--- config.mk ---
export PLATFORM = asap7
export DESIGN_NAME = elevator_scheduler
export DESIGN_NICKNAME = d
export VERILOG_FILES = /design/src/rtl/elevator_pkg.sv /design/src/rtl/elev_timer.sv /design/src/rtl/elevator_scheduler.sv
export SDC_FILE = /design/constraint.sdc
export NUM_CORES = 1
export LEC_CHECK = 0
export BUFFER_PORTS_ARGS = -buffer_cell BUFx4_ASAP7_75t_R
export CORE_MARGIN = 1
export CORE_UTILIZATION = 50
export CORNER = BC
export DETAILED_ROUTE_END_ITERATION = 12
export PLACE_DENSITY = 0.69
export SYNTH_ARGS = -nofsm -noshare
export SYNTH_HDL_FRONTEND = slang
export SYNTH_HIERARCHICAL = 1
export SYNTH_MINIMUM_KEEP_SIZE = 0
export SYNTH_SLANG_ARGS = --single-unit
--- constraint.sdc ---
# times in ps, capacitances in fF
create_clock -name clk -period 810 [get_ports clk]
set_input_delay 81 -clock clk [delete_from_list [all_inputs] [get_ports clk]]
set_output_delay 81 -clock clk [all_outputs]
set_load 2 [all_outputs]
--- src/rtl/elevator_pkg.sv ---
// Shared definitions for the four-floor elevator scheduler.
//   motor_e   : motor command encodings (STOP / UP / DOWN; 2'b11 is never used)
//   state_e   : scheduler FSM states
//   motor_of  : motor command belonging to each state
//   pending_above / pending_below : is any call latched strictly above / below a floor
package elevator_pkg;

    localparam int         NUM_FLOORS   = 4;
    localparam logic [1:0] TOP_FLOOR    = 2'd3;
    localparam logic [1:0] BOTTOM_FLOOR = 2'd0;

    typedef enum logic [1:0] {
        MOTOR_STOP = 2'b00,
        MOTOR_UP   = 2'b01,
        MOTOR_DOWN = 2'b10
    } motor_e;

    typedef enum logic [2:0] {
        ST_IDLE,
        ST_UP,
        ST_DOWN,
        ST_DOOR,
        ST_FAULT
    } state_e;

    function automatic motor_e motor_of(input state_e st);
        case (st)
            ST_UP:   return MOTOR_UP;
            ST_DOWN: return MOTOR_DOWN;
            default: return MOTOR_STOP;
        endcase
    endfunction

    function automatic logic pending_above(input logic [3:0] pend, input logic [1:0] flr);
        logic hit;
        hit = 1'b0;
        for (int i = 0; i < NUM_FLOORS; i++) begin
            if (i > int'(flr) && pend[i]) hit = 1'b1;
        end
        return hit;
    endfunction

    function automatic logic pending_below(input logic [3:0] pend, input logic [1:0] flr);
        logic hit;
        hit = 1'b0;
        for (int i = 0; i < NUM_FLOORS; i++) begin
            if (i < int'(flr) && pend[i]) hit = 1'b1;
        end
        return hit;
    endfunction

endpackage

--- src/rtl/elev_timer.sv ---
// Loadable down-counter with a zero flag, used for the door dwell and the
// travel timeout.
//   clk, rst   : clock, asynchronous active-high reset (count -> 0)
//   load       : load load_value this edge (wins over counting)
//   en         : decrement by one per edge, saturating at zero
//   load_value : value taken on load
//   zero       : count is zero
module elev_timer #(
    parameter int WIDTH = 8
) (
    input  logic             clk,
    input  logic             rst,
    input  logic             load,
    input  logic             en,
    input  logic [WIDTH-1:0] load_value,
    output logic             zero
);

    logic [WIDTH-1:0] count;

    // NOTE: sequential state uses non-blocking assignments so every flop
    // samples pre-edge values, independent of block ordering.
    always_ff @(posedge clk or posedge rst) begin
        if (rst) begin
            count <= '0;
        end else if (load) begin
            count <= load_value;
        end else if (en && count != '0) begin
            count <= count - WIDTH'(1);
        end
    end

    assign zero = (count == '0);

endmodule

--- src/rtl/elevator_scheduler.sv ---
// Four-floor SCAN elevator scheduler.
//   clk, rst       : clock, asynchronous active-high reset
//   select_floor   : call buttons, bit i = floor i (level, >= 1 cycle)
//   s4..s1         : floor sensors, high while the cab is at floor 3..0
//   motor          : 00 stop, 01 up, 10 down (registered)
//   floor          : last valid floor reached
//   pending        : latched outstanding calls
//   door_open      : high during the dwell at a floor
//   fault          : travel timeout, sticky until reset
module elevator_scheduler
    import elevator_pkg::*;
#(
    parameter int DWELL_CYCLES   = 25000000,
    parameter int TIMEOUT_CYCLES = 250000000
) (
    input  logic       clk,
    input  logic       rst,
    input  logic [3:0] select_floor,
    input  logic       s4,
    input  logic       s3,
    input  logic       s2,
    input  logic       s1,
    output logic [1:0] motor,
    output logic [1:0] floor,
    output logic [3:0] pending,
    output logic       door_open,
    output logic       fault
);

    localparam int DWELL_W   = (DWELL_CYCLES   > 1) ? $clog2(DWELL_CYCLES)   : 1;
    localparam int TIMEOUT_W = (TIMEOUT_CYCLES > 1) ? $clog2(TIMEOUT_CYCLES) : 1;
    localparam logic [DWELL_W-1:0]   DWELL_LOAD   = DWELL_W'(DWELL_CYCLES - 1);
    localparam logic [TIMEOUT_W-1:0] TIMEOUT_LOAD = TIMEOUT_W'(TIMEOUT_CYCLES - 1);

    state_e     state, state_next;
    logic       dir_up, dir_up_next;
    logic [1:0] floor_next, sensor_floor, svc_floor;
    logic [3:0] pending_next;
    logic       sensor_valid, arrival, above, below;
    logic       dwell_load, dwell_zero, travel_load, travel_zero, moving;

    // Sensor vector counts only when exactly one sensor is high.
    always_comb begin
        sensor_valid = 1'b1;
        sensor_floor = floor;
        case ({s4, s3, s2, s1})
            4'b0001: sensor_floor = 2'd0;
            4'b0010: sensor_floor = 2'd1;
            4'b0100: sensor_floor = 2'd2;
            4'b1000: sensor_floor = 2'd3;
            default: sensor_valid = 1'b0;
        endcase
    end

    assign floor_next = sensor_valid ? sensor_floor : floor;
    // An arrival is a valid sensor at a floor other than the one we left.
    assign arrival    = sensor_valid && (sensor_floor != floor);
    assign above      = pending_above(pending, floor);
    assign below      = pending_below(pending, floor);
    assign moving     = (state == ST_UP) || (state == ST_DOWN);
    // Floor whose call is serviced when the door opens.
    assign svc_floor  = moving ? sensor_floor : floor;

    // NOTE: every output of this block gets a default first, so no path
    // leaves a variable unassigned and no latch is inferred.
    always_comb begin
        state_next = state;
        case (state)
            ST_IDLE: begin
                if (pending[floor])  state_next = ST_DOOR;
                else if (above)      state_next = ST_UP;
                else if (below)      state_next = ST_DOWN;
            end
            ST_UP: begin
                if (arrival && pending[sensor_floor]) state_next = ST_DOOR;
                else if (floor_next == TOP_FLOOR)     state_next = ST_IDLE;
                else if (!arrival && travel_zero)     state_next = ST_FAULT;
            end
            ST_DOWN: begin
                if (arrival && pending[sensor_floor]) state_next = ST_DOOR;
                else if (floor_next == BOTTOM_FLOOR)  state_next = ST_IDLE;
                else if (!arrival && travel_zero)     state_next = ST_FAULT;
            end
            ST_DOOR: begin
                // SCAN: keep going the same way while calls remain ahead.
                if (dwell_zero) begin
                    if (dir_up)      state_next = above ? ST_UP   : (below ? ST_DOWN : ST_IDLE);
                    else             state_next = below ? ST_DOWN : (above ? ST_UP   : ST_IDLE);
                end
            end
            ST_FAULT: state_next = ST_FAULT;
            default:  state_next = ST_IDLE;
        endcase
    end

    always_comb begin
        dir_up_next = dir_up;
        if (state_next == ST_UP)   dir_up_next = 1'b1;
        if (state_next == ST_DOWN) dir_up_next = 1'b0;
    end

    // Presses latch; the serviced floor's bit is held clear while the door
    // is open so presses there are absorbed.
    always_comb begin
        pending_next = pending | select_floor;
        if (state == ST_DOOR || state_next == ST_DOOR) pending_next[svc_floor] = 1'b0;
    end

    assign dwell_load  = (state_next == ST_DOOR) && (state != ST_DOOR);
    assign travel_load = ((state_next == ST_UP || state_next == ST_DOWN) && state_next != state)
                         || (moving && arrival);

    elev_timer #(.WIDTH(DWELL_W)) u_dwell_timer (
        .clk        (clk),
        .rst        (rst),
        .load       (dwell_load),
        .en         (state == ST_DOOR),
        .load_value (DWELL_LOAD),
        .zero       (dwell_zero)
    );

    elev_timer #(.WIDTH(TIMEOUT_W)) u_travel_timer (
        .clk        (clk),
        .rst        (rst),
        .load       (travel_load),
        .en         (moving),
        .load_value (TIMEOUT_LOAD),
        .zero       (travel_zero)
    );

    // NOTE: the asynchronous reset reaches the motor flop directly, so the
    // motor stops the moment rst rises rather than at the next edge.
    always_ff @(posedge clk or posedge rst) begin
        if (rst) begin
            state     <= ST_IDLE;
            dir_up    <= 1'b1;
            floor     <= 2'd0;
            pending   <= 4'b0000;
            motor     <= MOTOR_STOP;
            door_open <= 1'b0;
            fault     <= 1'b0;
        end else begin
            state     <= state_next;
            dir_up    <= dir_up_next;
            floor     <= floor_next;
            pending   <= pending_next;
            motor     <= motor_of(state_next);
            door_open <= (state_next == ST_DOOR);
            fault     <= (state_next == ST_FAULT);
        end
    end

endmodule

After elaboration in Yosys (flattened, before gate mapping):

Cells that the tools add are included.

* add/subtract/negate cells: 2
* magnitude comparators: 10
* equality and inequality tests: 16
* muxes and demuxes: 39
* bitwise logic cells: 3
* reductions and logical operators: 30

Operator list (count)
* 28-bit two-way mux: 2
* 25-bit two-way mux: 2
* 28-bit logical NOT: 1
* 28-bit nonzero test: 1
* 28-bit by 1-bit subtractor with 28-bit output, second input constant: 1
* 3-bit two-way mux: 9
* 25-bit logical NOT: 1
* 25-bit nonzero test: 1
* 25-bit by 1-bit subtractor with 25-bit output, second input constant: 1
* 1-bit logical AND: 15
* 3-bit case mux with 5 select lines: 1
* 1-bit two-way mux: 13
* 3-bit by 2-bit == test with 1-bit output, second input constant: 4
* 2-bit two-way mux: 6
* 2-bit by 3-bit less-than comparator with 1-bit output, second input constant: 3
* 2-bit case mux with 4 select lines: 1
* 3-bit by 1-bit == test with 1-bit output, second input constant: 2
* 3-bit == test, second input constant: 2
* 2-bit nonzero test: 3
* 4-bit bitwise AND: 1
* 1-bit binary-select mux with 2-bit select: 2
* 4-bit by 1-bit == test with 1-bit output, second input constant: 1
* 4-bit by 2-bit == test with 1-bit output, second input constant: 1
* 4-bit by 3-bit == test with 1-bit output, second input constant: 1
* 20 further kinds: 25

* register bits: 67
* input port bits: 10
* output and inout port bits: 10
* word-level logic and storage cells: 109

Depth between registers and ports, before layout:

Gate-level depths: netlist of run 1.

* depth after elaboration: 15
* depth in mapped cells: 19

Hierarchy:

Netlist of run 1, hierarchy kept.

Modules (own cells, without submodules)
* elev_timer at u_travel_timer: instances 1, cells each 220, area an instance 30.778 sq um, seq. area each 10.614 sq um
* elev_timer at u_dwell_timer: instances 1, cells each 182, area an instance 26.915 sq um, seq. area each 9.477 sq um
* elevator_scheduler: instances 1, cells each 150, area an instance 17.729 sq um, seq. area each 4.928 sq um

Least setup slack after synthesis of run 1:

OpenSTA, ideal clock, no wires.

* path kind: in2reg
* from: input s2
* to: register u_dwell_timer.count[11]
* data arrival time: 409.3 ps
* setup slack: 395.4 ps
* cell stages on the path: 17
* buffers on the path: 4
* cell sequence: BUFx6f -> AO21x1 -> AND2x2 -> AOI221x1 -> INVx4 -> AND2x4 -> OR4x1 -> OA211x2 -> BUFx6f -> NOR2x1 -> BUFx2 -> INVx1 -> AND2x2 -> OA31x2 -> BUFx2 -> AO32x1 -> AO21x1

* elaborated cells between the ends (all ways): 27
* classes of those cells: 7 x eq/ne; 12 x mux; 8 x reduce/logical

RTL lines
* from (decl): RTL line elevator_scheduler.sv:21 `input logic s2,`
* 4-bit == test (tied with other cells): RTL line elevator_scheduler.sv:46 `case ({s4, s3, s2, s1})`
* 4-bit OR reduction (no line)
* 1-bit two-way mux: RTL line elevator_scheduler.sv:46
* 2-bit two-way mux *: RTL line elevator_scheduler.sv:55 `assign floor_next = sensor_valid ? sensor_floor : floor;`
* named net floor_next[1]: RTL line elevator_scheduler.sv:37 `logic [1:0] floor_next, sensor_floor, svc_floor;`
* 2-bit == test or 2-bit logical NOT (tied branches): RTL line elevator_scheduler.sv:76, elevator_scheduler.sv:81
* 3-bit two-way mux (on tied branches): RTL line elevator_scheduler.sv:76, elevator_scheduler.sv:81
* 3-bit two-way mux (on tied branches): RTL line elevator_scheduler.sv:75, elevator_scheduler.sv:80
* 3-bit case mux with 5 select lines *: RTL line elevator_scheduler.sv:68 `case (state)`
* 3-bit by 2-bit == test with 1-bit output *: RTL line elevator_scheduler.sv:109 `assign dwell_load = (state_next == ST_DOOR) && (state != ST_DOOR);`
* 1-bit logical AND *: RTL line elevator_scheduler.sv:109
* named net dwell_load: RTL line elevator_scheduler.sv:40 `logic dwell_load, dwell_zero, travel_load, travel_zero, moving;`
* 25-bit two-way mux or 2-bit nonzero test (tied branches)
* to (signal assigned): RTL line elev_timer.sv:27 `count <= load_value;`
* to (signal assigned): RTL line elev_timer.sv:29 `count <= count - WIDTH'(1);`
* to (decl): RTL line elev_timer.sv:19 `logic [WIDTH-1:0] count;`

Mark *: on every way through the listed nets, which the timed path passes. The rest lies on a longest branch. The select of a mux whose other input is x is not followed.
A chain may end at the register's enable or synchronous reset.

Final worst setup path of run 1:

* from: register u_travel_timer.count[0]
* to: register u_dwell_timer.count[17]

* cells in the longest elaborated chain, start to end: 9
* elaborated cells between the ends (all ways): 12
* classes of those cells: 1 x eq/ne; 7 x mux; 4 x reduce/logical

Ends and longest elaborated chain
* from (decl): RTL line elev_timer.sv:19
* from (signal assigned): RTL line elev_timer.sv:27
* from (signal assigned): RTL line elev_timer.sv:29
* 28-bit logical NOT *: RTL line elev_timer.sv:33 `assign zero = (count == '0);`
* named net travel_zero: RTL line elevator_scheduler.sv:40
* 1-bit logical AND *: RTL line elevator_scheduler.sv:77, elevator_scheduler.sv:82
* 3-bit two-way mux *: RTL line elevator_scheduler.sv:77, elevator_scheduler.sv:82
* 3-bit two-way mux (on tied branches): RTL line elevator_scheduler.sv:81, elevator_scheduler.sv:76
* 3-bit two-way mux (on tied branches): RTL line elevator_scheduler.sv:80, elevator_scheduler.sv:75
* 3-bit case mux with 5 select lines *: RTL line elevator_scheduler.sv:68
* 3-bit by 2-bit == test with 1-bit output *: RTL line elevator_scheduler.sv:109
* 1-bit logical AND *: RTL line elevator_scheduler.sv:109
* named net dwell_load: RTL line elevator_scheduler.sv:40
* 25-bit two-way mux or 2-bit nonzero test (tied branches)

Mark *: on every way through the listed nets, which the timed path passes. The rest lies on a longest branch.

==> impl_metrics.yaml, run 1 <==
finish:
  nFillCells: 789
  multi_input_area_um2: 44.1
  final_area_um2: 84.1
  antenna_cells: 0
  drive_gt1_share_pct: 26.2
  syn_to_final_growth_pct: 11.5
  final_nets: 677
  regArea_um2: 25.0
floorplan:
  die_area_um2: 204
  die_y_um: 14.3
  dieWidth_um: 14.3
  core_area_um2: 148
  start_util_pct: 50.9
  ios: 20
  rows: 45
sta:
  skew_ps: 3.30
  setup_slack_ps: 311
  tns_ps: 0
  clock.fmax_mhz: 2010
  fin_crit_sh_pct: 61.6
  hold_ws_ps: 42.4
  setup_violations: 0
  rsz0062_at_grt: "false"
  max-slew-margin-rel_pct: 38.3
  tightest_slew_ps: 197
  min_period_ps: 499
  drv_slew: 0
  finalHoldViolations: 0
power:
  power_w: 0.00104
  powerDensity_nw_per_um2: 12400
  power_leakage_nw: 40.2
  ir_worst_vdd_mv: 2.76
synth:
  synth_cell_type_count: 47
  netlist_area_um2: 75.4
  synth_seq_area_share_pct: 33.2
  async_flop_share_pct: 100
  synth_top_area_share_pct: 33.2
  yosys.area.top_type: "DFFASRHQNx1"
  yosysWarnings: 34
  synth.area.top_cells: "DFFASRHQNx1 33%, AND2x2 5.7%, AO21x1 4.1%"
  synthFlopType: "DFFASRHQNx1"
  ys_ff_latch: 66
  syn_inst: 552
  avgSynthCellArea_um2: 0.137
worst_setup_path:
  critPathSlowestCell: "NOR2x1"
  crit_top_cell: "INVx1"
  slowest_delay_ps: 74
  path_delay_family: "simple AND/OR/NAND/NOR gates"
  r2r_cells: 15
  cp_cell_sequence: "AND4x1 -> AND5x2 -> NAND2x1 -> INVx1 -> INVx1 -> AOI211x1 -> AO21x1 -> OA211x2 -> OA211x2 -> NOR2x1 -> INVx1 -> AND2x2 -> OA31x2 -> AND4x1 -> AO221x1"
  cp.depth: 15
  cp-end-kind: "flop"
  critPathBufInv: 3
  cp-start-kind: "flop"
  cp.arrival_ps: 532
  cp_max_fo: 37
  path_class: "reg -> reg"
  required_ps: 843
clocking:
  root_buffer: "BUFx4"
  cts_resized: 0
  cts_setup_buffers: 0
  htree_levels: 3
  hold_buffers: 0
  clock_latency_ps: 47
  cts_tree: "built"
  cts_made_buffers: 9
  cts.sinks: 66
  clk_path_buf_depth: 2
  path_clk_slew_ps: 16
detailed_routing:
  routedWlPerCell_um: 1.87
  wl_um: 1420
  drt.antenna.violating_nets: 0
  drt-pass1-iter-count: 4
  drt_iter0_drc: 151
  num_vias: 5556
  drc_errors: 0
  via_per_inst: 7.30
flow_run:
  drv_cap: 0
global_routing:
  grt_pass1_vias: 5148
  grt_usage_pct: 8.65
  grt_pass1_wl_um: 2370
  grt_max_degree: 44
  grt-ovfl-total: 0
hold_path:
  whs_path_depth: 1
  hp-class: "reg -> reg"
status:
  status: "complete, no violations"
placement:
  dpl-instance-area_um2: 82.1
  portBuffers: 19
  gp_congestion: 0.527
  dp_hpwl_um: 1010
  dp_worst_setup_slack_ps: 316
## power by group
part | switching (W) | internal (W) | total [W]
clock | 0.0000432 | 0.0000534 | 0.0000966
combinational | 0.000337 | 0.000309 | 0.000646
sequential | 0.0000837 | 0.000217 | 0.000301
## routing by layer
metal,global-route usage (%),vias up,wire (um)
M1,-,2119,-
M2,19.4,3136,549
M3,18.3,275,745
M4,1.78,26,101
M5,2.43,0,25
M6,0,0,0
M7,0,-,0
## state kept, by name, summed over array words and instances (netlist names)
signal                cells
u_travel_timer/count     28
floor                     2
u_dwell_timer/count      25
state                     2
fault                     1
pending                   4
door_open                 1
motor                     2
dir_up                    1
## worst paths after layout
path                                    startpoint                       to  slack, ps
hold reg to reg            u_dwell_timer/count[12]  u_dwell_timer/count[12]         42
max in group asynchronous                      rst  u_travel_timer/count[2]        696
min in group asynchronous                      rst                 motor[0]         59
setup reg to reg           u_travel_timer/count[0]  u_dwell_timer/count[17]        311
hold / removal             u_dwell_timer/count[12]  u_dwell_timer/count[12]         42
setup / recovery           u_travel_timer/count[0]  u_dwell_timer/count[17]        311
## worst reg2reg max path, stage delays in order, from the launching register on
cell	delay, ps
DFFASRHQNx1	54
AND4x1	52
AND5x2	42
NAND2x1	22
INVx1	12
INVx1	8
AOI211x1	17
AO21x1	18
OA211x2	23
OA211x2	30
NOR2x1	75
INVx1	40
AND2x2	18
OA31x2	35
AND4x1	26
AO221x1	15
## Yosys cell counts, types with 2 or more instances
| library cell | number |
|---|---|
| DFFASRHQNx1 | 66 |
| INVx1 | 64 |
| AND2x2 | 49 |
| AO21x1 | 35 |
| AND3x1 | 34 |
| NAND2x1 | 33 |
| BUFx2 | 23 |
| AND4x1 | 21 |
| OA211x2 | 19 |
| AO221x1 | 17 |
| OR3x1 | 16 |
| OA21x2 | 14 |
| AOI211x1 | 13 |
| NAND3x1 | 13 |
| NOR2x1 | 12 |
| AO31x2 | 11 |
| OR4x1 | 11 |
| XNOR2x2 | 9 |
| AND4x2 | 8 |
| AOI21x1 | 8 |
| BUFx6f | 8 |
| AO32x1 | 7 |
| AND5x2 | 6 |
| OR2x2 | 6 |
| AND5x1 | 5 |
| AO22x1 | 5 |
| OAI21x1 | 5 |
| OR5x1 | 4 |
| AO221x2 | 3 |
| AOI221x1 | 3 |
| TIEHIx1 | 3 |
| XOR2x2 | 3 |
| AND2x4 | 2 |
| AOI22x1 | 2 |
| OA31x2 | 2 |
## final cells by class
class                           count  area share (%)
Inverter                           67            3.59
Clock inverter                      1          0.0867
Multi-Input combinational cell    382            52.5
Tap cell                           90            3.12
Clock buffer                       14            2.08
Tie cell                          119            6.19
Timing Repair Buffer               22            2.69
Sequential cell                    66            29.8
## kinds of logic after synthesis
kind of cell | Yosys count | share of synthesized area (%)
flip-flops | 66 | 33.2
buffers and inverters | 100 | 8.06
AND/OR/NAND/NOR | 223 | 30.3
other | 4 | 0.232
AO/OA/AOI/OAI | 147 | 25.7
XOR/XNOR | 12 | 2.55
## cell usage in the layout, fill, tap and decap left out, types with 6 or more instances in the layout
master and instances:
OR4x1 11, NAND2x1 33, OA211x2 19, INVx1 64, AND4x1 21, AO21x1 35
AND4x2 8, AO32x1 7, AND5x2 6, OR3x1 16, AO221x1 17, TIEHIx1 102
NAND3x1 13, AO31x2 11, BUFx4 28, XNOR2x2 9, TIELOx1 17, AND2x2 49
AND3x1 34, AOI211x1 13, OR2x2 6, NOR2x1 12, OA21x2 14, AOI21x1 8
DFFASRHQNx1 66
## stage by stage
step / std cells / utilization [%]
after floorplan: 667 / -
after global placement: 745 / 55.4
after detailed placement: 745 / 55.4
after CTS: 760 / 56.6
after global routing: 761 / 56.7
final: 761 / 56.7
Note: power is estimated with default switching activity, not from simulation.
==> run 2: changes to the inputs <==
--- a/config.mk
+++ b/config.mk
@@ -5,6 +5,7 @@
 export SDC_FILE = /design/constraint.sdc
 export NUM_CORES = 1
 export LEC_CHECK = 0
+export ABC_AREA = 1
 export BUFFER_PORTS_ARGS = -buffer_cell BUFx4_ASAP7_75t_R
 export CORE_MARGIN = 1
 export CORE_UTILIZATION = 50
==> constraint.sdc (replaced) <==
# times in ps, capacitances in fF
create_clock -name clk -period 510 [get_ports clk]
set_input_delay 51 -clock clk [delete_from_list [all_inputs] [get_ports clk]]
set_output_delay 51 -clock clk [all_outputs]
set_load 2 [all_outputs]
==> impl_metrics.yaml, run 2 <==
status:
  status: "complete, no violations"
power:
  ir_worst_vdd_mv: 6.17
  powerDensity_nw_per_um2: 21900
  power_leakage_nw: 48.9
synth:
  ys_ff_latch: 66
  synth_seq_area_share_pct: 29.2
  yosysWarnings: 34
  synth.area.top_cells: "DFFASRHQNx1 29%, NAND2x1 14%, AOI21x1 9.8%"
  synthFlopType: "DFFASRHQNx1"
  synth_cell_type_count: 35
  netlist_area_um2: 85.7
  yosys.area.top_type: "DFFASRHQNx1"
  syn_inst: 706
  avgSynthCellArea_um2: 0.121
  synth.top_cells.by_count: "138 x NAND2x1, 89 x INVx1, 85 x NOR2x1"
  async_flop_share_pct: 100
  synth_top_area_share_pct: 29.2
  synth.most_common_cell: "NAND2x1"
global_routing:
  grt_max_degree: 34
  m4_usage_pct: 1.53
  grt_pass1_vias: 5482
  grt-ovfl-total: 0
  busiest_layer: "M2"
  grt_use_m2_pct: 18.4
  grt_usage_pct: 8.18
  grt_pass1_wl_um: 2450
  use_m3_pct: 17.2
floorplan:
  ios: 20
  die_y_um: 15.1
  dieWidth_um: 15.1
  die_area_um2: 228
  start_util_pct: 50.8
  core_area_um2: 169
  rows: 48
finish:
  syn_to_final_growth_pct: 11.7
  utilization_pct: 56.8
  drive_gt1_share_pct: 18.2
  antenna_cells: 0
  regMostFlops: "u_travel_timer/count"
  mostFrequentLayoutCells: "138 x NAND2x1, 102 x TIEHIx1, 89 x INVx1"
  top_regs: "u_travel_timer/count x28, u_dwell_timer/count x25, pending x4"
  final_common_cell: "NAND2x1"
  largest_reg_flops: 28
  final_nets: 842
worst_setup_path:
  required_ps: 543
  cp.arrival_ps: 457
  slowest_delay_ps: 55
  cp_cell_sequence: "NAND2x2 -> NOR2x2 -> NAND2x2 -> NOR2x2 -> INVx1 -> NOR2x1 -> AND2x2 -> OAI21x1 -> NAND2x1 -> NAND2x1 -> AOI21x1 -> INVx1 -> AOI21x1 -> NOR2x1 -> INVx1 -> NAND2x1 -> INVx1 -> AOI21x1"
  cp-end-kind: "flop"
  path_class: "reg -> reg"
  crit_top_cell: "INVx1"
  reg2reg_slack_ps: 86
  cp_max_fo: 11
  cp-start-kind: "flop"
  critPathSlowestCell: "DFFASRHQNx1"
detailed_routing:
  via_per_inst: 6.10
  routedWlPerCell_um: 1.53
  wl_um: 1430
  drt.antenna.violating_nets: 0
  num_vias: 5691
  drc_errors: 0
  drt_iter0_drc: 71
  drt-pass1-iter-count: 4
sta:
  tns_ps: 0
  min_period_ps: 424
  skew_ps: 3.28
  rsz0062_at_grt: "false"
  fin_crit_sh_pct: 83.2
  setup_violations: 0
  drv_slew: 0
  clock.fmax_mhz: 2360
  finalHoldViolations: 0
  max-slew-margin-rel_pct: 42.9
  tightest_slew_ps: 183
  setup_slack_ps: 85.9
flow_run:
  drv_cap: 0
clocking:
  cts.sinks: 66
  cts_tree: "built"
  cts_made_buffers: 9
  path_clk_slew_ps: 17
  hold_buffers: 0
  clock_latency_ps: 47
  cts_resized: 0
  htree_levels: 3
  cts_setup_buffers: 0
  root_buffer: "BUFx4"
  clk_path_buf_depth: 2
placement:
  portBuffers: 19
  gp_congestion: 0.578
  dp_hpwl_um: 1110
  dp_worst_setup_slack_ps: 89.2
hold_path:
  hp-class: "in -> reg"
## run 2: cell types whose count changed after synthesis, moves of 18 or more
cell | previous run | this run
INVx1 | 64 | 89
AO21x1 | 35 | 15
AND4x1 | 21 | 3
OA211x2 | 19 | 0
AOI21x1 | 8 | 72
NOR2x1 | 12 | 85
AND3x1 | 34 | 9
NAND2x1 | 33 | 138
OAI21x1 | 5 | 56
## run 2: path summary, 6_finish.rpt
path | start | to | cells after the start
worst max-delay path | u_dwell_timer/count[0] | u_dwell_timer/count[24] | 18
worst min-delay path | select_floor[3] | pending[3] | 3
worst max register to register | u_dwell_timer/count[0] | u_dwell_timer/count[24] | 18
worst min register to register | u_dwell_timer/count[2] | u_dwell_timer/count[2] | 1
max in group asynchronous | rst | u_travel_timer/count[21] | 2
min in group asynchronous | rst | door_open | 2
## run 2: layout make-up
cell class | instances | area [um^2]
repair buffers | 24 | 2.43
well taps | 96 | 2.80
multi-input cells | 516 | 53.8
inverters | 96 | 4.36
flip-flops and latches | 66 | 25.0
clock buffers | 14 | 1.97
fillers | 940 | 72.9
tie cells | 119 | 5.21
clock inverters | 2 | 0.160
## run 2: kinds of logic after synthesis
kind of cell / count (synthesis) / share of synthesized area (%)
simple gates: 321 / 35.4
compound gates: 174 / 23.4
buf+inv: 120 / 7.84
flops: 66 / 29.2
xor+xnor: 21 / 3.95
other cells: 4 / 0.204
## run 2: stage by stage
stage / instances / instance area [um^2] / hold WS [ps] / total power, W
floorplan: 821 / 90.7 / 40.5 / 0.00185
global placement: 917 / 93.6 / 42.3 / 0.00191
detailed placement: 917 / 93.6 / 42.8 / 0.00193
CTS: 933 / 95.7 / 17.9 / 0.00211
global route: 933 / 95.7 / 15.3 / 0.00219
finish: 933 / 95.7 / 19.3 / 0.00210
## run 2: where the power goes
group,internal (W),leakage [nW],switching (W)
logic,0.000545,39.5,0.000893
clock network,0.000101,1.79,0.0000752
registers,0.000342,7.61,0.000143
total,0.000988,48.9,0.00111
## run 2: layer usage
metal | wire length [um] | up-vias
M1 | - | 2355
M2 | 590 | 3142
M3 | 731 | 170
M4 | 75 | 24
M5 | 28 | 0
M6 | 0 | 0
M7 | 0 | -
## run 2: critical path, delay by kind of cell, from the launching register on
kind	cells	cell delay (ps)
compound gates	4	51
buf+inv	4	86
flops	1	55
simple gates	10	212
